--- src/rtl/map_seq_pkg.sv ---
// ---------------------------------------------------------------------------
// map_seq_pkg
// Shared definitions for the map_seq_gen block.
//   state_e       : FSM states of the run sequencer (IDLE, RUN, LOAD, DONE)
//   DEFAULT_TAPS  : default XNOR-LFSR feedback mask (8'hB8)
//   DEFAULT_SEED  : default LFSR value loaded when a run starts
// Optional feature macro used by the block: MAP_SEQ_ABORT_EN.
// ---------------------------------------------------------------------------
package map_seq_pkg;

  // IDLE is encoded as zero so that a reset register bank reads as IDLE.
  typedef enum logic [1:0] {
    IDLE = 2'd0,
    RUN  = 2'd1,
    LOAD = 2'd2,
    DONE = 2'd3
  } state_e;

  localparam logic [7:0] DEFAULT_TAPS = 8'hB8;
  localparam logic [7:0] DEFAULT_SEED = 8'h00;

endpackage : map_seq_pkg

--- src/rtl/map_seq_gen_start_edge_sync.sv ---
// ---------------------------------------------------------------------------
// start_edge_sync
// Brings the asynchronous start request into the clock domain with a
// two-flop synchroniser (s0 -> s1) and flags its rising edge.
// Ports:
//   clock      in  sole clock, rising edge
//   reset      in  synchronous, active-high; clears both flops
//   start      in  asynchronous start level
//   start_edge out one-cycle pulse, s0 & ~s1
// Because s1 resets to 0, a start level already high when reset releases
// produces an edge.
// ---------------------------------------------------------------------------
module start_edge_sync (
  input  logic clock,
  input  logic reset,
  input  logic start,
  output logic start_edge
);

  logic s0_q;
  logic s1_q;

  always_ff @(posedge clock) begin
    if (reset) begin
      s0_q <= 1'b0;
      s1_q <= 1'b0;
    end else begin
      s0_q <= start;
      s1_q <= s0_q;
    end
  end

  assign start_edge = s0_q & ~s1_q;

endmodule : start_edge_sync

--- src/rtl/map_seq_gen.sv ---
// ---------------------------------------------------------------------------
// map_seq_gen
// Run sequencer: a start edge loads a down-counter from n[CNT_W:1] and the
// LFSR from SEED, the LFSR shifts once per cycle until the counter hits
// zero, then {sr, n[0]} is captured into dp and the sticky done flag rises.
//
// Optional feature (macro MAP_SEQ_ABORT_EN): adds the abort input, which
// cancels a run while in RUN without touching dp or done.
//
// Ports:
//   clock      in   sole clock, rising edge
//   reset      in   synchronous, active-high
//   start      in   asynchronous run request (rising edge launches a run)
//   n          in   N_W  run descriptor: n[N_W-1:1] shift count, n[0] dp LSB
//   abort      in   cancel in RUN (only with MAP_SEQ_ABORT_EN)
//   busy       out  high while in RUN or LOAD
//   done       out  sticky run-complete flag
//   dp         out  DP_W result register
//   counter    out  CNT_W live down-counter
//   sr         out  SR_W live LFSR state
//   state_dbg  out  2-bit FSM state (state_e encoding) for observation
//
// Handshake: start is a level sampled through a synchroniser; only its rising
// edge matters, and an edge seen outside IDLE is dropped, never queued.
// ---------------------------------------------------------------------------
module map_seq_gen
  import map_seq_pkg::*;
#(
  parameter int              SR_W  = 8,
  parameter int              CNT_W = 8,
  parameter int              N_W   = CNT_W + 1,
  parameter int              DP_W  = SR_W + 1,
  parameter logic [SR_W-1:0] TAPS  = SR_W'(DEFAULT_TAPS),
  parameter logic [SR_W-1:0] SEED  = SR_W'(DEFAULT_SEED)
) (
  input  logic             clock,
  input  logic             reset,
  input  logic             start,
  input  logic [N_W-1:0]   n,
`ifdef MAP_SEQ_ABORT_EN
  input  logic             abort,
`endif
  output logic             busy,
  output logic             done,
  output logic [DP_W-1:0]  dp,
  output logic [CNT_W-1:0] counter,
  output logic [SR_W-1:0]  sr,
  output logic [1:0]       state_dbg
);

  // -------------------------------------------------------------------------
  // Start synchronisation
  // -------------------------------------------------------------------------
  logic start_edge;

  start_edge_sync u_start_edge_sync (
    .clock      (clock),
    .reset      (reset),
    .start      (start),
    .start_edge (start_edge)
  );

  // -------------------------------------------------------------------------
  // Optional abort
  // -------------------------------------------------------------------------
  logic abort_req;

`ifdef MAP_SEQ_ABORT_EN
  assign abort_req = abort;
`else
  assign abort_req = 1'b0;
`endif

  // -------------------------------------------------------------------------
  // Registers
  // -------------------------------------------------------------------------
  state_e             state_q;
  logic [CNT_W-1:0]   counter_q;
  logic [SR_W-1:0]    sr_q;
  logic [DP_W-1:0]    dp_q;
  logic               done_q;
  logic               busy_q;

  // XNOR feedback: the all-ones state is a lock-up point and is left as-is;
  // from the zero seed the sequence never reaches it.
  logic               fb_d;
  logic [SR_W-1:0]    sr_d;

  assign fb_d = ~^(sr_q & TAPS);
  assign sr_d = {sr_q[SR_W-2:0], fb_d};

  // -------------------------------------------------------------------------
  // Sequencer FSM with registered outputs
  // -------------------------------------------------------------------------
  always_ff @(posedge clock) begin
    if (reset) begin
      state_q   <= IDLE;
      counter_q <= '0;
      sr_q      <= '0;
      dp_q      <= '0;
      done_q    <= 1'b0;
      busy_q    <= 1'b0;
    end else begin
      case (state_q)
        IDLE: begin
          if (start_edge) begin
            counter_q <= n[CNT_W:1];
            sr_q      <= SEED;
            done_q    <= 1'b0;
            busy_q    <= 1'b1;
            state_q   <= RUN;
          end
        end

        RUN: begin
          // Abort wins over the counter-zero exit when both happen together.
          if (abort_req) begin
            busy_q  <= 1'b0;
            state_q <= IDLE;
          end else if (counter_q != '0) begin
            sr_q      <= sr_d;
            counter_q <= counter_q - CNT_W'(1);
          end else begin
            state_q <= LOAD;
          end
        end

        LOAD: begin
          // n[0] is sampled here, not at run start.
          dp_q    <= DP_W'({sr_q, n[0]});
          done_q  <= 1'b1;
          busy_q  <= 1'b0;
          state_q <= DONE;
        end

        DONE: begin
          state_q <= IDLE;
        end

        default: begin
          busy_q  <= 1'b0;
          state_q <= IDLE;
        end
      endcase
    end
  end

  // -------------------------------------------------------------------------
  // Outputs
  // -------------------------------------------------------------------------
  assign busy      = busy_q;
  assign done      = done_q;
  assign dp        = dp_q;
  assign counter   = counter_q;
  assign sr        = sr_q;
  assign state_dbg = state_q;

endmodule : map_seq_gen

--- config.mk ---
export PLATFORM = ihp-sg13g2
export DESIGN_NAME = map_seq_gen
export DESIGN_NICKNAME = d
export VERILOG_FILES = /design/src/rtl/map_seq_pkg.sv /design/src/rtl/map_seq_gen_start_edge_sync.sv /design/src/rtl/map_seq_gen.sv
export SDC_FILE = /design/constraint.sdc
export NUM_CORES = 1
export LEC_CHECK = 0
export BUFFER_PORTS_ARGS = -buffer_cell sg13g2_buf_2
export CAP_MARGIN = 5
export CORE_MARGIN = 24
export CORE_UTILIZATION = 54
export DETAILED_ROUTE_END_ITERATION = 6
export GPL_TIMING_DRIVEN = 0
export PLACE_DENSITY = 0.77
export SYNTH_ARGS = -nofsm -noshare
export SYNTH_HDL_FRONTEND = slang
export SYNTH_HIERARCHICAL = 1
export SYNTH_SLANG_ARGS = --single-unit
export TNS_END_PERCENT = 10
--- constraint.sdc ---
create_clock -name clock -period 1.5 [get_ports clock]
set_clock_uncertainty 0.15 [all_clocks]
set_input_delay 0.3 -clock clock [delete_from_list [all_inputs] [get_ports clock]]
set_output_delay 0.3 -clock clock [all_outputs]
set_load 0.005 [all_outputs]
==> results_dict.tcl, run 1 <==
set metrics [dict create \
    syn2layout_area_growth_pct 28.1 \
    synth-seq-cells 31 \
    dr.pass1.iters 4 \
    initialDrtViolationCount 113 \
    antenna_left 0 \
    metal3_usage 0.0925 \
    synth_cell_type_count 30 \
    io_pins 41 \
    core_mm2 0.00493 \
    holdWs_ns 0.0876 \
    drv_cap 0 \
    root_buffer "buf_4" \
    period_needed_ns 1.41 \
    end_kind "flip-flop" \
    clkTransAtPathRegs_ns 0.04 \
    rows 18 \
    antenna_found_initial 0 \
    die_width_um 121 \
    routed_wl_mm 6.20 \
    period_share 0.938 \
    grt_pass1_vias 1516 \
    gr-total-overflow 0 \
    ys.warnings.count 4 \
    grt_usage 0.0640 \
    avgViaCountPerCell 5.43 \
    die_area_mm2 0.0146 \
    hold_buffers 0 \
    syn_inst 174 \
    clk_latency_ns 0.22 \
    grt_max_degree 9 \
    max_freq_mhz 711 \
    pre_cts_slack_ns 0.00969 \
    tapCellCount 0 \
    power_density_mw_per_mm2 543 \
    fin_nets 277 \
    antenna_cells 0 \
    hold_path_class "primary input to flip-flop" \
    syn_area_per_cell_um2 16.4 \
    drv_fanout 0 \
    crit_required_ns 1.43 \
    cts.sinks 31 \
    start_kind "flip-flop" \
    setup_violations 0 \
    final-max-slew-violation-count 0 \
    syn-cell-area_mm2 0.00286 \
    tritoncts "done" \
    finalWorstSetupSlack_ns 0.0930 \
    place_congestion 0.481 \
    drc 0 \
    synth_top_area_share 0.531 \
    cp_max_fo 8 \
    placed_area_mm2 0.00350 \
    p_leak_nw 94.4 \
    metal4_usage 0 \
    hold_viol_final 0 \
    yosys.area.top_type "dfrbpq_1" \
    dp_hpwl_mm 4.90 \
    yosysSeqAreaShare 0.531 \
    ir_drop_mv 6.44 \
    htreeDepth 3 \
    drive_gt1_frac 0.250 \
    slew_headroom 0.906 \
    max_slew.worst_pin.slew_ns 0.236 \
    synth_area_leaders "dfrbpq_1 (53%), a21oi_1 (10%), nand2_1 (7.1%), nand3_1 (2.9%), nor2_1 (2.5%)" \
    port_buffers 40 \
    gr-max-usage-layer "Metal2" \
    dr_total_vias 1434 \
    rsz0062_at_grt "yes" \
    wl_per_cell_um 23.5 \
    die_y_um 121 \
    status "complete, no violations" \
    fin_area_mm2 0.00366 \
    critical_path_class "flip-flop to flip-flop" \
    critPathArrivalTime_ns 1.34 \
    grtUsagemetal2 0.173 \
    start_util 0.579 \
    numCtsBuffers 9 \
    cts_buffer_depth 2 \
    grt_pass1_wl_mm 9.83 \
]
-- power breakdown --
part | total (W) | internal, W | switching [W]
Clock | 0.000414 | 0.000221 | 0.000193
Combinational | 0.000360 | 0.000162 | 0.000198
Sequential | 0.00122 | 0.00118 | 0.0000338
Total | 0.00199 | 0.00156 | 0.000425
-- final cells by class --
cell class | instances | area, um2
clock inverters | 1 | 5.44
inverters | 6 | 32.7
plain buffers | 10 | 134
repair buffers | 51 | 446
tie cells | 31 | 225
clock buffers | 9 | 131
multi-input cells | 125 | 1160
flip-flops and latches | 31 | 1520
fillers | 255 | 1270
-- routing by layer --
metal	wire [um]	part of all wire	up-vias
Metal2	3460	0.56	635
Metal5	0	0	-
Metal3	2570	0.41	37
Metal1	-	-	762
Metal4	165	0.027	0
-- cell usage in the layout, fill, tap and decap left out, types with 5 or more instances in the layout --
master,netlist,routed
a21oi_1,32,32
buf_1,7,16
buf_2,0,42
buf_4,1,10
dfrbpq_1,31,28
inv_1,6,7
nand2_1,28,28
nand2b_1,6,5
nand3_1,9,9
nor2_1,10,10
nor3_1,5,5
o21ai_1,8,8
tiehi,2,31
-- path summary, 6_finish.rpt --
kind	slack, ns	startpoint	endpoint	depth (start not counted)
max	0.09	counter[7]	counter[0]	7
min reg2reg	0.14	u_start_edge_sync/s0_q	u_start_edge_sync/s1_q	1
min	0.09	reset	u_start_edge_sync/s1_q	2
max reg2reg	0.09	counter[7]	counter[0]	7
-- cells in the mapped netlist --
cell	instances
nor4_2	1
a221oi_1	1
o21ai_1	8
buf_16	1
or3_2	1
mux2_1	1
and2_1	2
xnor2_1	3
nor2b_1	3
nor2b_2	3
a21oi_1	32
buf_1	7
nand3b_1	1
nand2_1	28
nand4_1	1
a22oi_1	3
dfrbpq_1	31
nor2_1	10
nand3_1	9
nand2_2	1
a21o_1	1
buf_4	1
nor3_2	2
nor3_1	5
nand2b_1	6
nor4_1	1
tiehi	2
or2_1	2
inv_1	6
buf_8	1
-- critical path: stages, from the launching register on --
cell and delay (ns):
dfrbpq_1 0.20, nor3_2 0.15, nand4_1 0.20, and2_1 0.12, buf_4 0.10, buf_16 0.08
buf_2 0.12, a221oi_1 0.15
-- logic make-up (layout without fill, tap and decap cells) --
logic type,count (synthesis),after routing,synth area share
AOI/OAI and AO/OA,45,45,0.148
xor gates and xnor gates,3,3,0.0152
buffers and inverters,16,77,0.0584
DFF,31,31,0.531
muxes,1,1,0.00635
other,2,31,0.00508
and+or+nand+nor,76,76,0.236
-- sequential cells by signal, summed over array words and instances, names as in the netlist --
name	count
busy	1
counter	8
done	1
dp	9
sr	8
state_dbg	2
u_start_edge_sync/s0_q	1
u_start_edge_sync/s1_q	1
-- stage by stage --
stage,util,power (W),instances,TNS [ns]
6_report,0.742,0.00199,264,0
5_1_grt,0.742,0.00208,264,-0.00920
4_1_cts,0.740,0.00198,264,0
3_5_place_dp,0.710,0.00157,253,0
3_3_place_gp,0.696,0.00154,243,0
2_1_floorplan,-,0.00145,203,0
-- repair_timing --
item | 4_1_cts | 5_1_grt
setup endpoints to repair | 1 | 13
resized for setup | 0 | 6
pin swaps | 2 | 1
setup buffers | 1 | 0
Note: power is estimated with default switching activity, not from simulation.
==> inputs of run 2 (changes only) <==
- SETUP_SLACK_MARGIN: not set -> 0.5
==> results_dict.tcl, run 2 (synthesis results as in run 1) <==
set metrics [dict create \
    status "complete, no violations" \
    routed.top_layer "Metal4" \
    dr_total_vias 1544 \
    seq_area_mm2 0.00153 \
    p_int_w 0.00169 \
    rows 18 \
    p_clk_frac 0.218 \
    antenna_found_initial 0 \
    crit_path_start "counter[6]" \
    grt_pass1_vias 1584 \
    tns_ns 0 \
    clk_latency_ns 0.21 \
    metal4WireLength_um 194 \
    wl_per_cell_um 23.8 \
    mostFrequentLayoutCell "buf_2" \
    hold_viol_final 0 \
    critical_path_class "flip-flop to flip-flop" \
    period_needed_ns 1.33 \
    max_slew.worst_pin.slew_ns 0.228 \
    wl_metal3_mm 2.71 \
    drc 0 \
    htreeDepth 3 \
    fillers 187 \
    die_y_um 121 \
    dp_hpwl_mm 4.84 \
    core_mm2 0.00493 \
    place_congestion 0.485 \
    r2r_end "counter[0]" \
    grt_max_degree 9 \
    layout_common_cells "buf_2 (46), buf_1 (31), tiehi (31)" \
    largest_reg_flops 9 \
    clkTransAtPathRegs_ns 0.04 \
    power_density_mw_per_mm2 547 \
    die_area_mm2 0.0146 \
    stdcell_count 287 \
    root_buffer "buf_4" \
    combPwrFrac 0.221 \
    period_share 0.886 \
    hold_path_depth 2 \
    ir_drop_mv 4.58 \
    syn2layout_area_growth_pct 38.5 \
    numCtsBuffers 9 \
    io_pins 41 \
    p_leak_nw 90.2 \
    antenna_cells 0 \
    rsz0062_at_grt "yes" \
    max_freq_mhz 752 \
    grt_pass1_wl_mm 10.2 \
    start_kind "flip-flop" \
    hold_buffers 0 \
    die_width_um 121 \
    final-max-slew-violation-count 0 \
    cts.sinks 31 \
    tritoncts "done" \
    slew_headroom 0.909 \
    netSwitchingFraction 0.220 \
    hold_path_class "primary input to flip-flop" \
    r2r_cells 7 \
    placed_cells 253 \
    tapCellCount 0 \
    avgViaCountPerCell 5.38 \
    drv_fanout 0 \
    end_kind "flip-flop" \
    cp_max_fo 8 \
    p_seq_frac 0.562 \
    grt_usage 0.0645 \
    hold_path.startpoint "start" \
    port_buffers 40 \
    drv_cap 0 \
    multi_input_area_mm2 0.00119 \
    antenna_left 0 \
    routed_wl_mm 6.82 \
    initialDrtViolationCount 183 \
    drive_gt1_frac 0.293 \
    rr_startpoint "counter[6]" \
    crit_required_ns 1.42 \
    setup_violations 0 \
    critPathArrivalTime_ns 1.25 \
    timing.reg2reg.setup_slack_ns 0.17 \
    switchingPower_w 0.000475 \
    start_util 0.579 \
    fin_nets 294 \
    holdPathEnd "u_start_edge_sync/s0_q" \
    dr.pass1.iters 4 \
    gr-total-overflow 0 \
    cts_buffer_depth 2 \
    wirelength_metal2_mm 3.91 \
]
[run 2: cell types whose count changed in the layout (fill, tap and decap cells not counted), moves of 3 or more]
cell	delta
buf_1	+15
dfrbpq_1	-5
dfrbpq_2	+5
buf_2	+4
buf_8	+3
[run 2: final cells by class]
class,count,share of cell area
buffer,10,0.0362
clock buffer,15,0.0440
clock inverter,1,0.00137
inverter,6,0.00825
multi-input combinational,125,0.301
sequential,31,0.387
tie,31,0.0568
timing repair buffer,68,0.165
[run 2: critical path: stages, from the launching register on]
cell and delay (ns):
dfrbpq_2 0.21, nor3_2 0.14, nand4_1 0.19, and2_1 0.14
buf_8 0.09, buf_16 0.07, buf_16 0.07, a221oi_1 0.13
[run 2: how the worst max path moves through the flow]
stage / cells after the start / endpoint / slack, ns
after floorplan: 6 / counter[0] / 0.37
after global placement: 5 / counter[0] / 0.26
after detailed placement: 7 / counter[0] / -0.004
after CTS: 7 / counter[0] / 0.21
after global routing: 8 / counter[7] / 0.11
final: 7 / counter[0] / 0.17
[run 2: metal layers]
layer | track usage | vias to the layer above
Metal1 | - | 808
Metal2 | 0.175 | 698
Metal3 | 0.0927 | 38
Metal4 | 0 | 0
Metal5 | 0 | -
[run 2: power by group through the flow]
stage	Combinational, W	Sequential (W)	Clock [W]
floorplan	0.000232	0.00122	0
global placement	0.000324	0.00123	0
detailed placement	0.000350	0.00123	0
CTS	0.000423	0.00121	0.000480
global route	0.000516	0.00122	0.000514
finish	0.000478	0.00122	0.000471
[run 2: timing repair]
action                                  CTS  global route
hold endpoints to repair                  0             0
endpoints found under the setup margin   35            45
gates resized for setup                  15            13
setup buffers                            13             5
pin swaps                                 8             9
[run 2: metrics by stage]
step	cell area (um2)	setup slack (ns)	hold slack [ns]	total power, W	util
CTS	3870	0.211	0.0916	0.00211	0.784
detailed placement	3520	-0.00445	0.129	0.00158	0.713
global placement	3450	0.255	0.126	0.00155	0.699
floorplan	3080	0.371	0.115	0.00145	-
global route	3960	0.115	0.0838	0.00225	0.803
finish	3960	0.170	0.102	0.00216	0.803
==> inputs of run 3 (changes only) <==
- BUFFER_PORTS_ARGS: -buffer_cell sg13g2_buf_2 -> not set
- CORE_UTILIZATION: 54 -> 55
- DONT_BUFFER_PORTS: not set -> 1
- PLACE_DENSITY: 0.77 -> 0.7
- SETUP_SLACK_MARGIN: 0.5 -> 0.02
==> results_dict.tcl, run 3 (synthesis results as in run 1) <==
set metrics [dict create \
    period_needed_ns 1.38 \
    power_density_mw_per_mm2 585 \
    max_slew.worst_pin.slew_ns 0.209 \
    grtUsagemetal2 0.156 \
    antenna_found_initial 0 \
    clkTransAtPathRegs_ns 0.04 \
    wl_metal3_mm 2.59 \
    grt_pass1_wl_mm 9.16 \
    syn2layout_area_growth_pct 17.7 \
    io_pins 41 \
    slew_headroom 0.917 \
    crit_chain "nor3_2, nand4_1, and2_1, buf_4, buf_16, buf_4, a221oi_1" \
    grt_pass1_vias 1302 \
    wl_per_cell_um 25.8 \
    end_kind "flip-flop" \
    routed_wl_mm 5.94 \
    crit_required_ns 1.42 \
    start_util 0.583 \
    setup_violations 0 \
    largest_reg_flops 9 \
    die_area_mm2 0.0144 \
    core_mm2 0.00490 \
    slowest_delay_ns 0.22 \
    die_width_um 120 \
    grt_max_degree 10 \
    gr-max-usage-layer "Metal2" \
    drv_cap 0 \
    tapCellCount 0 \
    rsz0062_at_grt "yes" \
    numCtsBuffers 9 \
    timing.reg2reg.setup_slack_ns 0.12 \
    tns_ns 0 \
    metal4WireLength_um 205 \
    hold_viol_final 0 \
    metal4_usage 0.00232 \
    stdcell_count 230 \
    drive_gt1_frac 0.130 \
    tritoncts "done" \
    dp_hpwl_mm 4.58 \
    port_buffers 0 \
    critPathArrivalTime_ns 1.30 \
    place_congestion 0.526 \
    placed_cells 212 \
    antenna_left 0 \
    drv_fanout 0 \
    dr_total_vias 1333 \
    layout_common_cells "a21oi_1 (31), tiehi (31), nand2_1 (28)" \
    gr-total-overflow 0 \
    cp_max_fo 8 \
    die_y_um 120 \
    critical_path_class "flip-flop to flip-flop" \
    cpMaxStageDelayCell "dfrbpq_2" \
    max_freq_mhz 727 \
    total_power_w 0.00197 \
    ir_drop_mv 3.17 \
    crit_top_cell "buf_4" \
    final-max-slew-violation-count 0 \
    initialDrtViolationCount 128 \
    start_kind "flip-flop" \
    period_share 0.917 \
    clk_latency_ns 0.21 \
    rows 18 \
    status "complete, no violations" \
    hold_path_class "primary input to flip-flop" \
    fin_nets 243 \
    wirelength_metal2_mm 3.15 \
    root_buffer "buf_4" \
    htreeDepth 3 \
    avgViaCountPerCell 5.80 \
    antenna_cells 0 \
    utilization 0.687 \
    dr.pass1.iters 4 \
    cts.sinks 31 \
    grt_usage 0.0604 \
    p_leak_nw 114 \
    cts_buffer_depth 2 \
    drc 0 \
    metal3_usage 0.0913 \
]
run 3: routing by layer:
layer   up-vias  part of all wire
Metal2      599              0.53
Metal1      698                 -
Metal3       36              0.44
Metal4        0             0.035
Metal5        -                 0
run 3: power breakdown:
part	switching, W	total (W)	internal [W]
Clock	0.000188	0.000409	0.000221
Sequential	0.0000455	0.00123	0.00118
Combinational	0.000180	0.000327	0.000147
run 3: repair_timing:
action	in CTS	in global routing
gates resized for setup	2	9
cloned	0	0
setup buffers	1	6
hold buffers	1	0
setup endpoints to repair	7	13
pin swaps	2	5
hold endpoints to repair	2	0
run 3: worst max-delay path, delay by kind of cell, from the launching register on:
kind / cells / cell delay, ns
compound gates: 1 / 0.13
buf+inv: 3 / 0.27
flops: 1 / 0.22
simple gates: 3 / 0.46
run 3: metrics by stage:
step / hold WS (ns) / worst slack [ns] / area [um2]
global route: 0.00118 / -0.00427 / 3360
detailed placement: 0.125 / -0.0160 / 3130
global placement: 0.123 / 0.219 / 3070
CTS: 0.0242 / 0.0218 / 3300
floorplan: 0.115 / 0.328 / 3070
finish: 0.0312 / 0.125 / 3360
run 3: cell type report:
| type | instances | area (um2) |
|---|---|---|
| Fill cell | 229 | 1530 |
| Sequential cell | 31 | 1530 |
| Multi-Input combinational cell | 125 | 1160 |
| Tie cell | 31 | 225 |
| Timing Repair Buffer | 17 | 142 |
| Buffer | 10 | 134 |
| Clock buffer | 9 | 131 |
| Inverter | 6 | 32.7 |
| Clock inverter | 1 | 5.44 |
run 3: final timing paths:
path                            cells after the start                      to                   start
worst max-delay path                                7              counter[0]              counter[6]
worst min-delay path                                1  u_start_edge_sync/s0_q                   start
worst max register to register                      7              counter[0]              counter[6]
worst min register to register                      1  u_start_edge_sync/s1_q  u_start_edge_sync/s0_q
